### src/rtl/vga_pkg.sv
// Shared timing constants, framebuffer defaults and clear-FSM state type
// for the VGA video-RAM scheduler.
package vga_pkg;
  localparam int unsigned VGA_H_ACT_START = 144;
  localparam int unsigned VGA_H_ACT_END   = 784;
  localparam int unsigned VGA_V_ACT_START = 34;
  localparam int unsigned VGA_V_ACT_END   = 514;

  localparam int unsigned FB_W_DEF  = 160;
  localparam int unsigned FB_H_DEF  = 120;
  localparam int unsigned PIX_W_DEF = 8;

  typedef enum logic {CLR_IDLE, CLR_RUN} clr_state_t;
endpackage

### src/rtl/vram_clear_fsm.sv
// Frame-clear engine: walks addresses 0..DEPTH-1 writing a captured colour,
// advancing one address per granted memory slot.
module vram_clear_fsm
  import vga_pkg::*;
#(
  parameter int unsigned ADDR_W = 15,
  parameter int unsigned PIX_W  = PIX_W_DEF,
  parameter int unsigned DEPTH  = FB_W_DEF * FB_H_DEF
) (
  input  logic              clk,
  input  logic              rst,
  input  logic              start,
  input  logic [PIX_W-1:0]  color,
  input  logic              grant,
  output logic              busy,
  output logic [ADDR_W-1:0] addr,
  output logic [PIX_W-1:0]  data
);
  localparam logic [ADDR_W-1:0] LAST = ADDR_W'(DEPTH - 1);

  clr_state_t        state, state_n;
  logic [ADDR_W-1:0] cnt, cnt_n;
  logic [PIX_W-1:0]  col, col_n;

  always_ff @(posedge clk) begin
    if (rst) begin
      state <= CLR_IDLE;
      cnt   <= '0;
      col   <= '0;
    end else begin
      state <= state_n;
      cnt   <= cnt_n;
      col   <= col_n;
    end
  end

  always_comb begin
    state_n = state;
    cnt_n   = cnt;
    col_n   = col;
    case (state)
      CLR_IDLE: begin
        if (start) begin
          state_n = CLR_RUN;
          cnt_n   = '0;
          col_n   = color;
        end
      end
      CLR_RUN: begin
        if (grant) begin
          if (cnt == LAST) begin
            state_n = CLR_IDLE;
            cnt_n   = '0;
          end else begin
            cnt_n = cnt + 1'b1;
          end
        end
      end
      default: state_n = CLR_IDLE;
    endcase
  end

  assign busy = (state == CLR_RUN);
  assign addr = cnt;
  assign data = col;
endmodule

### src/rtl/vram_scheduler.sv
// Slot scheduler for the single-port video RAM behind 640x480 VGA scanout:
// scan reads first, then frame clear, then the game-logic writer.
// Optional double buffering: define VRAM_DOUBLE_BUFFER_EN.
module vram_scheduler
  import vga_pkg::*;
#(
  parameter int unsigned FB_W        = FB_W_DEF,
  parameter int unsigned FB_H        = FB_H_DEF,
  parameter int unsigned PIX_W       = PIX_W_DEF,
  parameter int unsigned ADDR_W      = 15,
  parameter int unsigned H_ACT_START = VGA_H_ACT_START,
  parameter int unsigned V_ACT_START = VGA_V_ACT_START
) (
  input  logic              vga_CLK,
  input  logic              vga_RST,
  input  logic [9:0]        pos_H,
  input  logic [9:0]        pos_V,
  input  logic              wr_req,
  input  logic [ADDR_W-1:0] wr_addr,
  input  logic [PIX_W-1:0]  wr_data,
  output logic              wr_ack,
  output logic              wr_err,
  input  logic              clr_req,
  input  logic [PIX_W-1:0]  clr_color,
  output logic              clr_busy,
  output logic [ADDR_W:0]   mem_addr,
  output logic              mem_we,
  output logic [PIX_W-1:0]  mem_wdata,
  input  logic [PIX_W-1:0]  mem_rdata,
  output logic [PIX_W-1:0]  pix_rgb
`ifdef VRAM_DOUBLE_BUFFER_EN
  ,
  input  logic              swap_req,
  output logic              swap_done
`endif
);
  localparam int unsigned H_LEN = VGA_H_ACT_END - VGA_H_ACT_START;
  localparam int unsigned V_LEN = VGA_V_ACT_END - VGA_V_ACT_START;
  localparam logic [9:0] H_FIRST    = 10'(H_ACT_START);
  localparam logic [9:0] H_LAST     = 10'(H_ACT_START + H_LEN - 1);
  localparam logic [9:0] V_FIRST    = 10'(V_ACT_START);
  localparam logic [9:0] V_LAST     = 10'(V_ACT_START + V_LEN - 1);
  localparam logic [9:0] SCAN_FIRST = 10'(H_ACT_START - 2);
  localparam logic [9:0] SCAN_LAST  = 10'(H_ACT_START + H_LEN - 6);
  localparam logic [ADDR_W-1:0] FB_LAST = ADDR_W'(FB_W * FB_H - 1);

  logic              h_act, v_act, scan;
  logic [1:0]        phase;
  logic [7:0]        row, col;
  logic [ADDR_W-1:0] row_base, scan_addr;
  logic              clr_grant, wr_grant, wr_oor;
  logic [ADDR_W-1:0] clr_addr;
  logic [PIX_W-1:0]  clr_data;
  logic              sbuf, wbuf;

  assign h_act = (pos_H >= H_FIRST) && (pos_H <= H_LAST);
  assign v_act = (pos_V >= V_FIRST) && (pos_V <= V_LAST);
  // phase counts from two pixels before x=0 so a read issued at phase 0 lands at x=4g
  assign phase = 2'(pos_H - SCAN_FIRST);
  assign col   = 8'((pos_H - SCAN_FIRST) >> 2);
  assign row   = 8'((pos_V - V_FIRST) >> 2);
  assign scan  = v_act && (pos_H >= SCAN_FIRST) && (pos_H <= SCAN_LAST) && (phase == 2'd0);

  if (FB_W == 160) begin : g_row160
    assign row_base = (ADDR_W'(row) << 7) + (ADDR_W'(row) << 5);
  end else begin : g_rowmul
    assign row_base = ADDR_W'(row * FB_W);
  end
  assign scan_addr = row_base + ADDR_W'(col);

  assign wr_oor    = (wr_addr > FB_LAST);
  assign clr_grant = !scan && clr_busy;
  // clr_req also blocks the writer so a simultaneous clear request wins
  assign wr_grant  = !scan && !clr_busy && !clr_req && wr_req && !wr_ack;

  vram_clear_fsm #(
    .ADDR_W (ADDR_W),
    .PIX_W  (PIX_W),
    .DEPTH  (FB_W * FB_H)
  ) u_clear (
    .clk   (vga_CLK),
    .rst   (vga_RST),
    .start (clr_req),
    .color (clr_color),
    .grant (clr_grant),
    .busy  (clr_busy),
    .addr  (clr_addr),
    .data  (clr_data)
  );

`ifdef VRAM_DOUBLE_BUFFER_EN
  localparam logic [9:0] V_SWAP = 10'(V_ACT_START + V_LEN);
  logic front, swap_pend;

  always_ff @(posedge vga_CLK) begin
    if (vga_RST) begin
      front     <= 1'b0;
      swap_pend <= 1'b0;
      swap_done <= 1'b0;
    end else begin
      swap_done <= 1'b0;
      if ((swap_pend || swap_req) && pos_V == V_SWAP && pos_H == '0 && !clr_busy) begin
        front     <= ~front;
        swap_pend <= 1'b0;
        swap_done <= 1'b1;
      end else if (swap_req) begin
        swap_pend <= 1'b1;
      end
    end
  end
  assign sbuf = front;
  assign wbuf = ~front;
`else
  assign sbuf = 1'b0;
  assign wbuf = 1'b0;
`endif

  always_ff @(posedge vga_CLK) begin
    if (vga_RST) begin
      mem_addr  <= '0;
      mem_we    <= 1'b0;
      mem_wdata <= '0;
      wr_ack    <= 1'b0;
      wr_err    <= 1'b0;
      pix_rgb   <= '0;
    end else begin
      mem_we <= 1'b0;
      wr_ack <= 1'b0;
      wr_err <= 1'b0;
      if (scan) begin
        mem_addr <= {sbuf, scan_addr};
      end else if (clr_grant) begin
        mem_addr  <= {wbuf, clr_addr};
        mem_we    <= 1'b1;
        mem_wdata <= clr_data;
      end else if (wr_grant) begin
        wr_ack <= 1'b1;
        if (wr_oor) begin
          wr_err <= 1'b1;
        end else begin
          mem_addr  <= {wbuf, wr_addr};
          mem_we    <= 1'b1;
          mem_wdata <= wr_data;
        end
      end

      if (!(h_act && v_act)) begin
        pix_rgb <= '0;
      end else if (phase == 2'd2) begin
        pix_rgb <= mem_rdata;
      end
    end
  end
endmodule

### config.mk
export PLATFORM = ihp-sg13g2
export DESIGN_NAME = vram_scheduler
export DESIGN_NICKNAME = d
export VERILOG_FILES = /design/src/rtl/vga_pkg.sv /design/src/rtl/vram_clear_fsm.sv /design/src/rtl/vram_scheduler.sv
export SDC_FILE = /design/constraint.sdc
export NUM_CORES = 1
export LEC_CHECK = 0
export BUFFER_PORTS_ARGS = -buffer_cell sg13g2_buf_4
export CORE_MARGIN = 24
export CORE_UTILIZATION = 35
export CTS_CLUSTER_DIAMETER = 80
export DETAILED_ROUTE_END_ITERATION = 16
export PLACE_DENSITY_LB_ADDON = 0.15
export SLEW_MARGIN = 40
export SYNTH_ARGS = -nofsm -noshare
export SYNTH_HDL_FRONTEND = slang
export SYNTH_SLANG_ARGS = --single-unit
### constraint.sdc
create_clock -name vga_CLK -period 2.1 [get_ports vga_CLK]
set_input_delay 0.105 -clock vga_CLK [delete_from_list [all_inputs] [get_ports vga_CLK]]
set_output_delay 0.105 -clock vga_CLK [all_outputs]
set_load 0.01 [all_outputs]
# Word-level counts from Yosys, hierarchy flattened
# Cells that the tools add are included.
# classes
reduce_logical	26
mux	20
bitwise_logic	4
div	0
n_eq_ne	6
mul	0
shifts	0
order_cmp	7
add_sub_neg	5
# ops
operator	n
$mux 15	7
$le 10x10->1 const B	3
$pmux 15 s2	1
$mux 8	3
$ge 10x8->1 const B	2
$add 15x1->15 const B	1
$add 15x13->15	1
$add 15x8->15	1
$eq 15x15->1 const B	1
$gt 15x15->1 const B	1
$logic_and 1x1->1	11
$ge 10x6->1 const B	1
$sub 10x6->10 const B	1
$sub 10x8->10 const B	1
$mux 1	8
$ne 2x2->1 const B	3
$reduce_and 2->1	3
$logic_not 1->1	4
$not 1->1	4
$reduce_or 2->1	2
$reduce_or 4->1	1
$ne 3x3->1 const B	1
$reduce_and 3->1	1
$reduce_bool 3->1	1
5 further kinds	5
# word_totals
wordCells	77
out_inout_bits	36
romBits	0
ramBits	0
memories	0
latch_bits	0
ff_bits	58
input_bits	63

# Depth between registers and ports, before layout
# Gate-level depths: netlist (run 1).
# depth
depth_word	13
mapped_depth	15
mapped_depth_nobuf	10

# Modules after synthesis
# From an unflattened synthesis (run 1), not the netlist that was laid out.
# hier_totals
hier_cells	551
hier_area_um2	7783.4
# modules_own_cells
mod	area_per_inst_um2	seq_area_each_um2	instances	cells_per_inst
vram_scheduler	5578.9	1665.6	1	413
vram_clear_fsm	2204.5	1175.7	1	138

# Least setup slack after synthesis (run 1)
# Ideal clock, no wire load.
# synth_timing
kind	input -> register
from	input port pos_H[4]
to	register mem_addr[13]
required_ps	1984
n_path_buf	1
arrival_ps	1646
slack_ps	338
stages	11
cell_sequence	or3_1 > buf_2 > a221oi_1 > xor2_1 > a21oi_1 > nand3_1 > a221oi_1 > or3_1 > and4_1 > and4_1 > or3_1
# synth_between
elab_chain_cells	11
elab_cells_between_ends	18
# synth_rtl
item	line_no	text
start, declared	vram_scheduler.sv:16	input logic [9:0] pos_H,
branches (longest 11 deep; another with $add 15x8->15)	-	
end signal, assigned	vram_scheduler.sv:131	mem_addr <= {sbuf, scan_addr};
end signal, assigned	vram_scheduler.sv:133	mem_addr <= {wbuf, clr_addr};
end signal, assigned	vram_scheduler.sv:141	mem_addr <= {wbuf, wr_addr};
end, declared	vram_scheduler.sv:26	output logic [ADDR_W:0] mem_addr,
# Several ways; the timed one is not identified.
# A chain may end at the register's enable or synchronous reset.

# Worst setup path after layout (run 1)
# Same ends and word-level chain as after synthesis.

==> results of run 1 <==
-- cells by family (layout without fill, tap and decap cells) --
family,count (synthesis),in the layout
AND/OR/NAND/NOR,283,283
AO/OA/AOI/OAI,161,161
buffers and inverters,72,215
flip-flops,58,58
XOR/XNOR,40,40
multiplexers,25,25
other,2,59
-- sequential cells by signal, indices dropped and copies added (netlist names) --
register / cells
mem_addr: 15
mem_wdata: 8
mem_we: 1
pix_rgb: 8
u_clear.addr: 15
u_clear.busy: 1
u_clear.data: 8
wr_ack: 1
wr_err: 1
-- final timing paths --
path / cells past startpoint / startpoint / slack (ns) / to
worst max-delay path: 11 / pos_H[4] / 0.41 / mem_addr[13]
worst min-delay path: 4 / pos_H[2] / 0.04 / mem_addr[0]
worst max register to register: 10 / u_clear.addr[0] / 0.42 / u_clear.addr[14]
worst min register to register: 2 / u_clear.data[5] / 0.30 / u_clear.data[5]
-- power groups by stage --
stage	logic [uW]	registers [uW]	clock network, uW
after global routing	631	1580	1670
after CTS	568	1570	1620
after global placement	539	1590	0
after floorplan	353	1590	0
final	565	1570	1590
after detailed placement	543	1590	0
-- through the flow --
step	area, sq um	hold WS, ns	util	setup slack [ns]	std cells
finish	11300	0.0387	0.478	0.413	841
global route	11300	0.0162	0.478	0.248	841
CTS	11300	0.0137	0.478	0.433	841
detailed placement	10200	0.282	0.432	0.152	800
global placement	10200	0.277	0.432	0.178	800
floorplan	8930	0.206	-	0.338	698
-- layout make-up --
cell class,instances,area share
Clock buffer,17,0.0665
Clock inverter,6,0.00290
Inverter,16,0.00772
Multi-Input combinational cell,509,0.443
Sequential cell,58,0.252
Tie cell,59,0.0380
Timing Repair Buffer,176,0.190
-- worst min-delay path, delay by kind of cell --
family	cells	cell delay (ns)
compound gates	1	0.05
buf+inv	1	0.07
simple gates	2	0.07
-- timing repair --
| action | 4_1_cts | 5_1_grt |
|---|---|---|
| resized for setup | 0 | 0 |
| hold buffers | 18 | 0 |
| hold endpoints to repair | 18 | 0 |
-- per-layer routing --
layer / routed length [microns] / up-vias
Metal1: - / 2570
Metal2: 10400 / 2189
Metal3: 9870 / 64
Metal4: 317 / 2
Metal5: 3 / -
-- cells in the final DEF (no fill, tap or decap), types with 12 or more instances in the layout --
| cell | netlist | final |
|---|---|---|
| sg13g2_buf_1 | 38 | 61 |
| sg13g2_xor2_1 | 15 | 15 |
| sg13g2_nor2_1 | 79 | 79 |
| sg13g2_tiehi | 1 | 58 |
| sg13g2_buf_16 | 1 | 16 |
| sg13g2_dfrbpq_1 | 58 | 58 |
| sg13g2_nor3_1 | 12 | 12 |
| sg13g2_nand3_1 | 27 | 27 |
| sg13g2_a221oi_1 | 14 | 14 |
| sg13g2_and2_1 | 15 | 15 |
| sg13g2_xnor2_1 | 25 | 25 |
| sg13g2_inv_1 | 16 | 22 |
| sg13g2_nand2_1 | 87 | 87 |
| sg13g2_buf_4 | 6 | 96 |
| sg13g2_dlygate4sd3_1 | 0 | 18 |
| sg13g2_mux2_1 | 25 | 25 |
| sg13g2_nand2b_1 | 13 | 13 |
| sg13g2_o21ai_1 | 43 | 43 |
| sg13g2_a21oi_1 | 89 | 89 |
==> impl_metrics.json, run 1 <==
{
  "fanout_violations": 1,
  "fp.dieW_microns": 204,
  "switchingPower_uw": 762,
  "fmax_ghz": 0.593,
  "cts_setup_buffers": 0,
  "crit_path_end_kind": "register",
  "pwr-share-clk": 0.427,
  "max-cap-violations": 0,
  "fill_cells": 1438,
  "power_frac_seq": 0.422,
  "main_combinational_cell_family_by_area_after_synthesis": "simple AND/OR/NAND/NOR gates",
  "die_area_sq_um": 41600,
  "cts-buffers-inserted": 17,
  "synth_compound_area_frac": 0.186,
  "nNetsFinal": 900,
  "max_stage_delay_ns": 0.24,
  "run_status": "finished with violations",
  "synthesis.instances": 641,
  "cp.required_ns": 2.27,
  "worst_setup_path_type": "in2reg",
  "hpwl_microns": 16700,
  "setup_repair_after_global_routing_missed_its_margin": "false",
  "grt_util_all_layers": 0.0669,
  "initial_core_util": 0.361,
  "number_of_remaining_drc_errors": 0,
  "clk-insertion-delay-late_ns": 0.29,
  "clock_tree.buffer_depth": 2,
  "layout-area-overhead-vs-synth_pct": 32.3,
  "storage_element_area_sq_um": 2840,
  "max-vdd-ir-drop_mv": 8.15,
  "area_of_the_multi_input_gates_sq_um": 5000,
  "max_slew.worst_pin.slew_ns": 0.367,
  "post_synth_and_or_nand_nor_area_fraction": 0.279,
  "startpoint_type": "input port",
  "numClockSinks": 58,
  "muxShareOfSynthArea": 0.0532,
  "most_common_cell_in_the_netlist": "sg13g2_a21oi_1",
  "use_metal4": 0.000527,
  "wl_per_cell_microns": 24.5,
  "synth_area_leaders": "sg13g2_dfrbpq_1, sg13g2_a21oi_1, sg13g2_nand2_1",
  "insertedDiodeCount": 0,
  "cp_slowest_cell": "sg13g2_a221oi_1",
  "crit_path_max_fanout": 6,
  "worst_setup_hold_path_clk_slew_ns": 0.03,
  "grt_start_max_net_pins": 17,
  "setup_viol": 0,
  "yosysTopAreaCellShare": 0.333,
  "boundaryPins": 99,
  "max-slew-margin-rel": 0.854,
  "period_share": 0.803,
  "synth_seq_cells": 58,
  "ys.flop_type": "sg13g2_dfrbpq_1",
  "num_tap_cells": 0,
  "number_of_antenna_violating_nets_in_the_routed_design": 0,
  "chipHeight_microns": 204,
  "xor_and_xnor_fraction_of_the_mapped_netlist_area": 0.0681,
  "grt-busiest-layer": "Metal2",
  "fin_tns_setup_ns": 0,
  "grt_remaining_overflow": 0,
  "synth.distinct_cells": 36,
  "grt_util_metal3": 0.114,
  "grt_pass1_vias": 4982,
  "first_pass_grt_wire_length_microns": 32300,
  "library_cell_used_as_clock_root_buffer": "sg13g2_buf_8",
  "yosysSeqAreaShare": 0.333,
  "htreeDepth": 4,
  "violation_count_after_the_first_detailed_route_iteration": 196,
  "drt_wl_total_microns": 20600,
  "grt_use_metal2": 0.157,
  "internal_power_uw": 2970,
  "hold_path_class": "in2reg",
  "synth.cells.most_frequent": "sg13g2_a21oi_1, sg13g2_nand2_1, sg13g2_nor2_1",
  "worst_path_most_repeated_cell": "sg13g2_or3_1",
  "failing_checks": "max-fanout violations",
  "routed_via_density": 5.74,
  "p_sw_frac": 0.204,
  "timing.final.crit_period_ns": 1.69,
  "dr_total_vias": 4825,
  "antenna_found_initial": 0,
  "yosysTopAreaCell": "sg13g2_dfrbpq_1",
  "total_leakage_power_uw": 0.837,
  "totalPowerFinal_uw": 3730,
  "final-hold-violation-count": 0,
  "gp_congestion": 0.567,
  "pwr-share-comb": 0.151,
  "fp.coreArea_sq_um": 23600,
  "timing.critical_path.arrival_ns": 1.86,
  "tritoncts_clock_tree": "built",
  "rows": 40,
  "final_max_slew_viol_count": 0,
  "ratio_of_cells_with_drive_above_1_in_the_final_layout": 0.144,
  "timing.critical_path.max_delay_family": "simple AND/OR/NAND/NOR gates",
  "finalClockSkew_ns": 0.0105,
  "pwr_density_cell_nw_per_um2": 331,
  "crit_path_cell_trace": "buf_4, or3_1, a221oi_1, xor2_1, a21oi_1, nand3_1, a221oi_1, or3_1, and4_1, and4_1, or3_1",
  "drt_first_pass_iters": 5,
  "post_synth.cell_area_avg_sq_um": 13.3,
  "synth.cell_area_sq_um": 8520,
  "yosysWarningCount": 1,
  "critical_path.n_buffers_inverters": 1,
  "numPortBuffers": 96
}
Power figures use the tool's default switching activity.
==> run 2: changes to the inputs <==
- clock period: 2.1 -> 1.7 ns (I/O delays scaled with it)
==> run 2 against run 1 <==
- the flow still finishes with violations (max-fanout violations)
- combinational power rose by 35%
- sequential share of layout area down 1.3 points
- die area is the same
==> impl_metrics.json, run 2 (synthesis results as in run 1) <==
{
  "fanout_violations": 1,
  "clock_tree.buffer_depth": 2,
  "numClockSinks": 58,
  "rows": 40,
  "numPortBuffers": 96,
  "violation_count_after_the_first_detailed_route_iteration": 244,
  "ratio_of_cells_with_drive_above_1_in_the_final_layout": 0.163,
  "startpoint_type": "register",
  "setup_viol": 0,
  "nNetsFinal": 969,
  "dr_total_vias": 5018,
  "run_status": "finished with violations",
  "chipHeight_microns": 204,
  "cts-buffers-inserted": 17,
  "layout-area-overhead-vs-synth_pct": 39.5,
  "timing.hold.ws_ns": 0.0369,
  "fp.coreArea_sq_um": 23600,
  "mostFrequentLayoutCell": "sg13g2_buf_1",
  "fill_cells": 1397,
  "crit_path_max_fanout": 5,
  "total_leakage_power_uw": 0.810,
  "max_slew.worst_pin.slew_ns": 0.322,
  "final-hold-violation-count": 0,
  "number_of_antenna_violating_nets_in_the_routed_design": 0,
  "routed_via_density": 5.51,
  "worst_setup_path_type": "reg2reg",
  "final_max_slew_viol_count": 0,
  "layout.cells.most_common_list": "sg13g2_buf_1, sg13g2_buf_4, sg13g2_a21oi_1",
  "drt_wl_total_microns": 21200,
  "die_area_sq_um": 41600,
  "grt_pass1_vias": 5321,
  "htreeDepth": 4,
  "hold_path_depth": 5,
  "max-cap-violations": 0,
  "gp_congestion": 0.577,
  "first_pass_grt_wire_length_microns": 34100,
  "boundaryPins": 99,
  "pwr_density_cell_nw_per_um2": 392,
  "timing.critical_path.arrival_ns": 1.73,
  "fp.dieW_microns": 204,
  "failing_checks": "max-fanout violations",
  "antenna_found_initial": 0,
  "insertedDiodeCount": 0,
  "max-vdd-ir-drop_mv": 5.69,
  "timing.final.crit_period_ns": 1.55,
  "totalPowerFinal_uw": 4660,
  "tritoncts_clock_tree": "built",
  "cp.required_ns": 1.88,
  "number_of_remaining_drc_errors": 0,
  "library_cell_used_as_clock_root_buffer": "sg13g2_buf_8",
  "grt_remaining_overflow": 0,
  "hpwl_microns": 17500,
  "max-slew-margin-rel": 0.872,
  "drt_first_pass_iters": 4,
  "finalClockSkew_ns": 0.0128,
  "grt_start_max_net_pins": 17,
  "clk-insertion-delay-late_ns": 0.30,
  "initial_core_util": 0.361,
  "crit_path_end_kind": "register",
  "worst_setup_hold_path_clk_slew_ns": 0.03,
  "num_tap_cells": 0,
  "wl_per_cell_microns": 23.4,
  "fmax_ghz": 0.644,
  "hold_path_class": "in2reg",
  "reg2regPathDepth": 10,
  "period_share": 0.913,
  "grt_util_all_layers": 0.0697
}
-- run 2: cell types whose count changed in the layout (fill, tap and decap cells not counted), sizes merged --
cell	previous run	this run
buf	175	243
dlygate4sd3	18	19
-- run 2: final timing paths --
kind	startpoint	end	slack, ns
worst max register to register	u_clear.addr[0]	u_clear.addr[14]	0.15
worst min-delay path	wr_data[5]	mem_wdata[5]	0.04
worst max-delay path	u_clear.addr[0]	u_clear.addr[14]	0.15
worst min register to register	u_clear.data[6]	u_clear.data[6]	0.30
-- run 2: metrics by stage --
step / worst slack (ns) / instance area [sq um] / util / cells / TNS [ns]
floorplan: 0.0142 / 8940 / - / 698 / 0
global placement: -0.0685 / 10800 / 0.457 / 867 / -0.286
detailed placement: -0.147 / 10800 / 0.457 / 867 / -0.550
CTS: 0.0314 / 11900 / 0.504 / 910 / 0
global route: -0.0354 / 11900 / 0.504 / 910 / -0.0354
finish: 0.148 / 11900 / 0.504 / 910 / 0
-- run 2: what timing repair did --
action | 4_1_cts | 5_1_grt
setup buffers | 0 | 1
hold buffers | 20 | 0
gates resized for setup | 0 | 2
setup endpoints to repair | 0 | 7
endpoints found under the hold margin | 20 | 0
-- run 2: report_power, final --
part           total, uW  switching (uW)  internal (uW)
sequential          1940            24.2           1920
clock               1950             536           1420
combinational        764             391            372
total               4660             951           3710
-- run 2: area by class of cell --
type | count | area [sq um] | share of cell area
sequential | 58 | 2840 | 0.239
clock inverter | 6 | 32.7 | 0.00275
inverter | 16 | 87.1 | 0.00733
multi-input combinational | 509 | 5010 | 0.422
tie | 59 | 428 | 0.0360
clock buffer | 17 | 749 | 0.0631
timing repair buffer | 245 | 2730 | 0.230
-- run 2: critical path, stage by stage, from the launching register on --
cell,delay (ns)
sg13g2_dfrbpq_1,0.22
sg13g2_nand2_1,0.14
sg13g2_nor3_2,0.16
sg13g2_nand3_1,0.17
sg13g2_nor2_2,0.12
sg13g2_nand3_1,0.13
sg13g2_nor2_1,0.15
sg13g2_nand3_1,0.12
sg13g2_nor2_1,0.09
sg13g2_xnor2_1,0.10
sg13g2_nor2_1,0.04
-- run 2: routing by layer --
layer / vias up / part of all wire / wire length, microns / global-route usage
Metal3: 92 / 0.47 / 10100 / 0.119
Metal1: 2698 / - / - / -
Metal4: 0 / 0.022 / 467 / 0.00274
Metal5: - / 0 / 0 / 0
Metal2: 2228 / 0.50 / 10700 / 0.162
==> run 3: changes to the inputs <==
- BUFFER_PORTS_ARGS: -buffer_cell sg13g2_buf_4 -> -buffer_cell sg13g2_buf_2
==> run 3 against run 2 <==
- critical path depth increased by 1
- combinational power decreased by 4.8%
- non-clock buffer count increased by 19
- routed wire length increased by 0.35%
- the run still ends with max-fanout violations unresolved
==> impl_metrics.json, run 3 (synthesis results as in run 1) <==
{
  "number_of_remaining_drc_errors": 0,
  "worst_setup_path_type": "in2reg",
  "startpoint_type": "input port",
  "timing.critical_path.arrival_ns": 1.70,
  "insertedDiodeCount": 0,
  "max_stage_delay_ns": 0.23,
  "worst_path_most_repeated_cell": "sg13g2_a221oi_1",
  "first_pass_grt_wire_length_microns": 33800,
  "final_max_slew_viol_count": 0,
  "run_status": "finished with violations",
  "fp.coreArea_sq_um": 23600,
  "final_util": 0.489,
  "worst_setup_hold_path_clk_slew_ns": 0.03,
  "pwr_density_cell_nw_per_um2": 399,
  "library_cell_used_as_clock_root_buffer": "sg13g2_buf_8",
  "dr_total_vias": 5127,
  "chipHeight_microns": 204,
  "final-hold-violation-count": 0,
  "fmax_ghz": 0.641,
  "numClockSinks": 58,
  "initial_core_util": 0.361,
  "total_leakage_power_uw": 0.815,
  "grt_pass1_vias": 5295,
  "violation_count_after_the_first_detailed_route_iteration": 247,
  "fanout_violations": 1,
  "rows": 40,
  "final_cell_area_sq_um": 11500,
  "layout-area-overhead-vs-synth_pct": 35.5,
  "finalClockSkew_ns": 0.0138,
  "boundaryPins": 99,
  "cp_slowest_cell": "sg13g2_xor2_1",
  "hpwl_microns": 17800,
  "setup_repair_after_global_routing_missed_its_margin": "false",
  "timing.final.crit_period_ns": 1.56,
  "mostFrequentLayoutCell": "sg13g2_buf_1",
  "max-cap-violations": 0,
  "tritoncts_clock_tree": "built",
  "antenna_found_initial": 0,
  "grt_util_all_layers": 0.0695,
  "max_slew.worst_pin.slew_ns": 0.302,
  "cp.required_ns": 1.84,
  "wl_per_cell_microns": 23.0,
  "fp.dieW_microns": 204,
  "crit_path_max_fanout": 4,
  "max-vdd-ir-drop_mv": 4.85,
  "setup_viol": 0,
  "crit_path_cell_trace": "buf_2, or3_1, a221oi_1, xor2_1, o21ai_1, and2_1, a221oi_1, o21ai_1, a21oi_1, nand2_1, a221oi_1",
  "number_of_antenna_violating_nets_in_the_routed_design": 0,
  "clock_tree.buffer_depth": 2,
  "drt_first_pass_iters": 4,
  "die_area_sq_um": 41600,
  "nNetsFinal": 988,
  "htreeDepth": 4,
  "grt_remaining_overflow": 0,
  "failing_checks": "max-fanout violations",
  "gp_congestion": 0.578,
  "layout.cells.most_common_list": "sg13g2_buf_1, sg13g2_buf_2, sg13g2_a21oi_1",
  "clk-insertion-delay-late_ns": 0.30,
  "routed_via_density": 5.52,
  "numPortBuffers": 96,
  "grt_start_max_net_pins": 17,
  "ratio_of_cells_with_drive_above_1_in_the_final_layout": 0.161,
  "max-slew-margin-rel": 0.879,
  "placed_cell_area_sq_um": 10400,
  "crit_path_end_kind": "register",
  "cts-buffers-inserted": 17,
  "num_tap_cells": 0,
  "period_share": 0.918,
  "drt_wl_total_microns": 21300,
  "hold_path_class": "in2reg"
}
[run 3: power by group]
part / switching (uW) / total, uW / internal (uW)
Combinational: 392 / 727 / 335
Clock: 525 / 1940 / 1420
Sequential: 22.8 / 1940 / 1920
Total: 939 / 4610 / 3670
[run 3: repair_timing]
action | 4_1_cts | 5_1_grt
resized for setup | 0 | 1
hold endpoints to repair | 20 | 0
endpoints found under the setup margin | 0 | 7
hold buffers | 19 | 0
setup buffers | 0 | 3
[run 3: cell type report]
type,count,area [sq um]
fill,1444,12000
sequential,58,2840
tie,59,428
clock buffer,17,749
inverter,16,87.1
timing repair buffer,264,2400
multi-input combinational,509,5010
clock inverter,6,32.7
[run 3: worst paths after layout]
kind,slack [ns],start,to,depth (start not counted)
setup / recovery,0.14,pos_H[4],mem_addr[14],11
setup reg to reg,0.17,u_clear.addr[3],u_clear.addr[14],10
hold / removal,0.04,wr_data[1],mem_wdata[1],5
hold reg to reg,0.30,u_clear.data[3],u_clear.data[3],2
[run 3: worst max-delay path: cells and delay by family]
| kind | cells | cell delay (ns) |
|---|---|---|
| buffers and inverters | 1 | 0.07 |
| AND/OR/NAND/NOR | 3 | 0.37 |
| XOR/XNOR | 1 | 0.23 |
| AO/OA/AOI/OAI | 6 | 0.95 |
[run 3: routing by layer]
layer | wire (microns) | vias to the layer above | share of wire | GRT usage
Metal2 | 10700 | 2290 | 0.50 | 0.162
Metal3 | 10200 | 90 | 0.48 | 0.120
Metal1 | - | 2747 | - | -
Metal4 | 385 | 0 | 0.018 | 0.000422
Metal5 | 0 | - | 0 | 0
[run 3: stage by stage]
| stage | power, uW | hold WS, ns | cells | setup slack (ns) | setup TNS (ns) |
|---|---|---|---|---|---|
| finish | 4610 | 0.0380 | 929 | 0.140 | 0 |
| global route | 4810 | 0.0333 | 929 | 0.00636 | 0 |
| CTS | 4650 | 0.0182 | 926 | 0.0858 | 0 |
| detailed placement | 2650 | 0.256 | 884 | -0.189 | -1.16 |
| global placement | 2640 | 0.255 | 884 | -0.170 | -0.563 |
| floorplan | 2400 | 0.186 | 698 | 0.0142 | 0 |
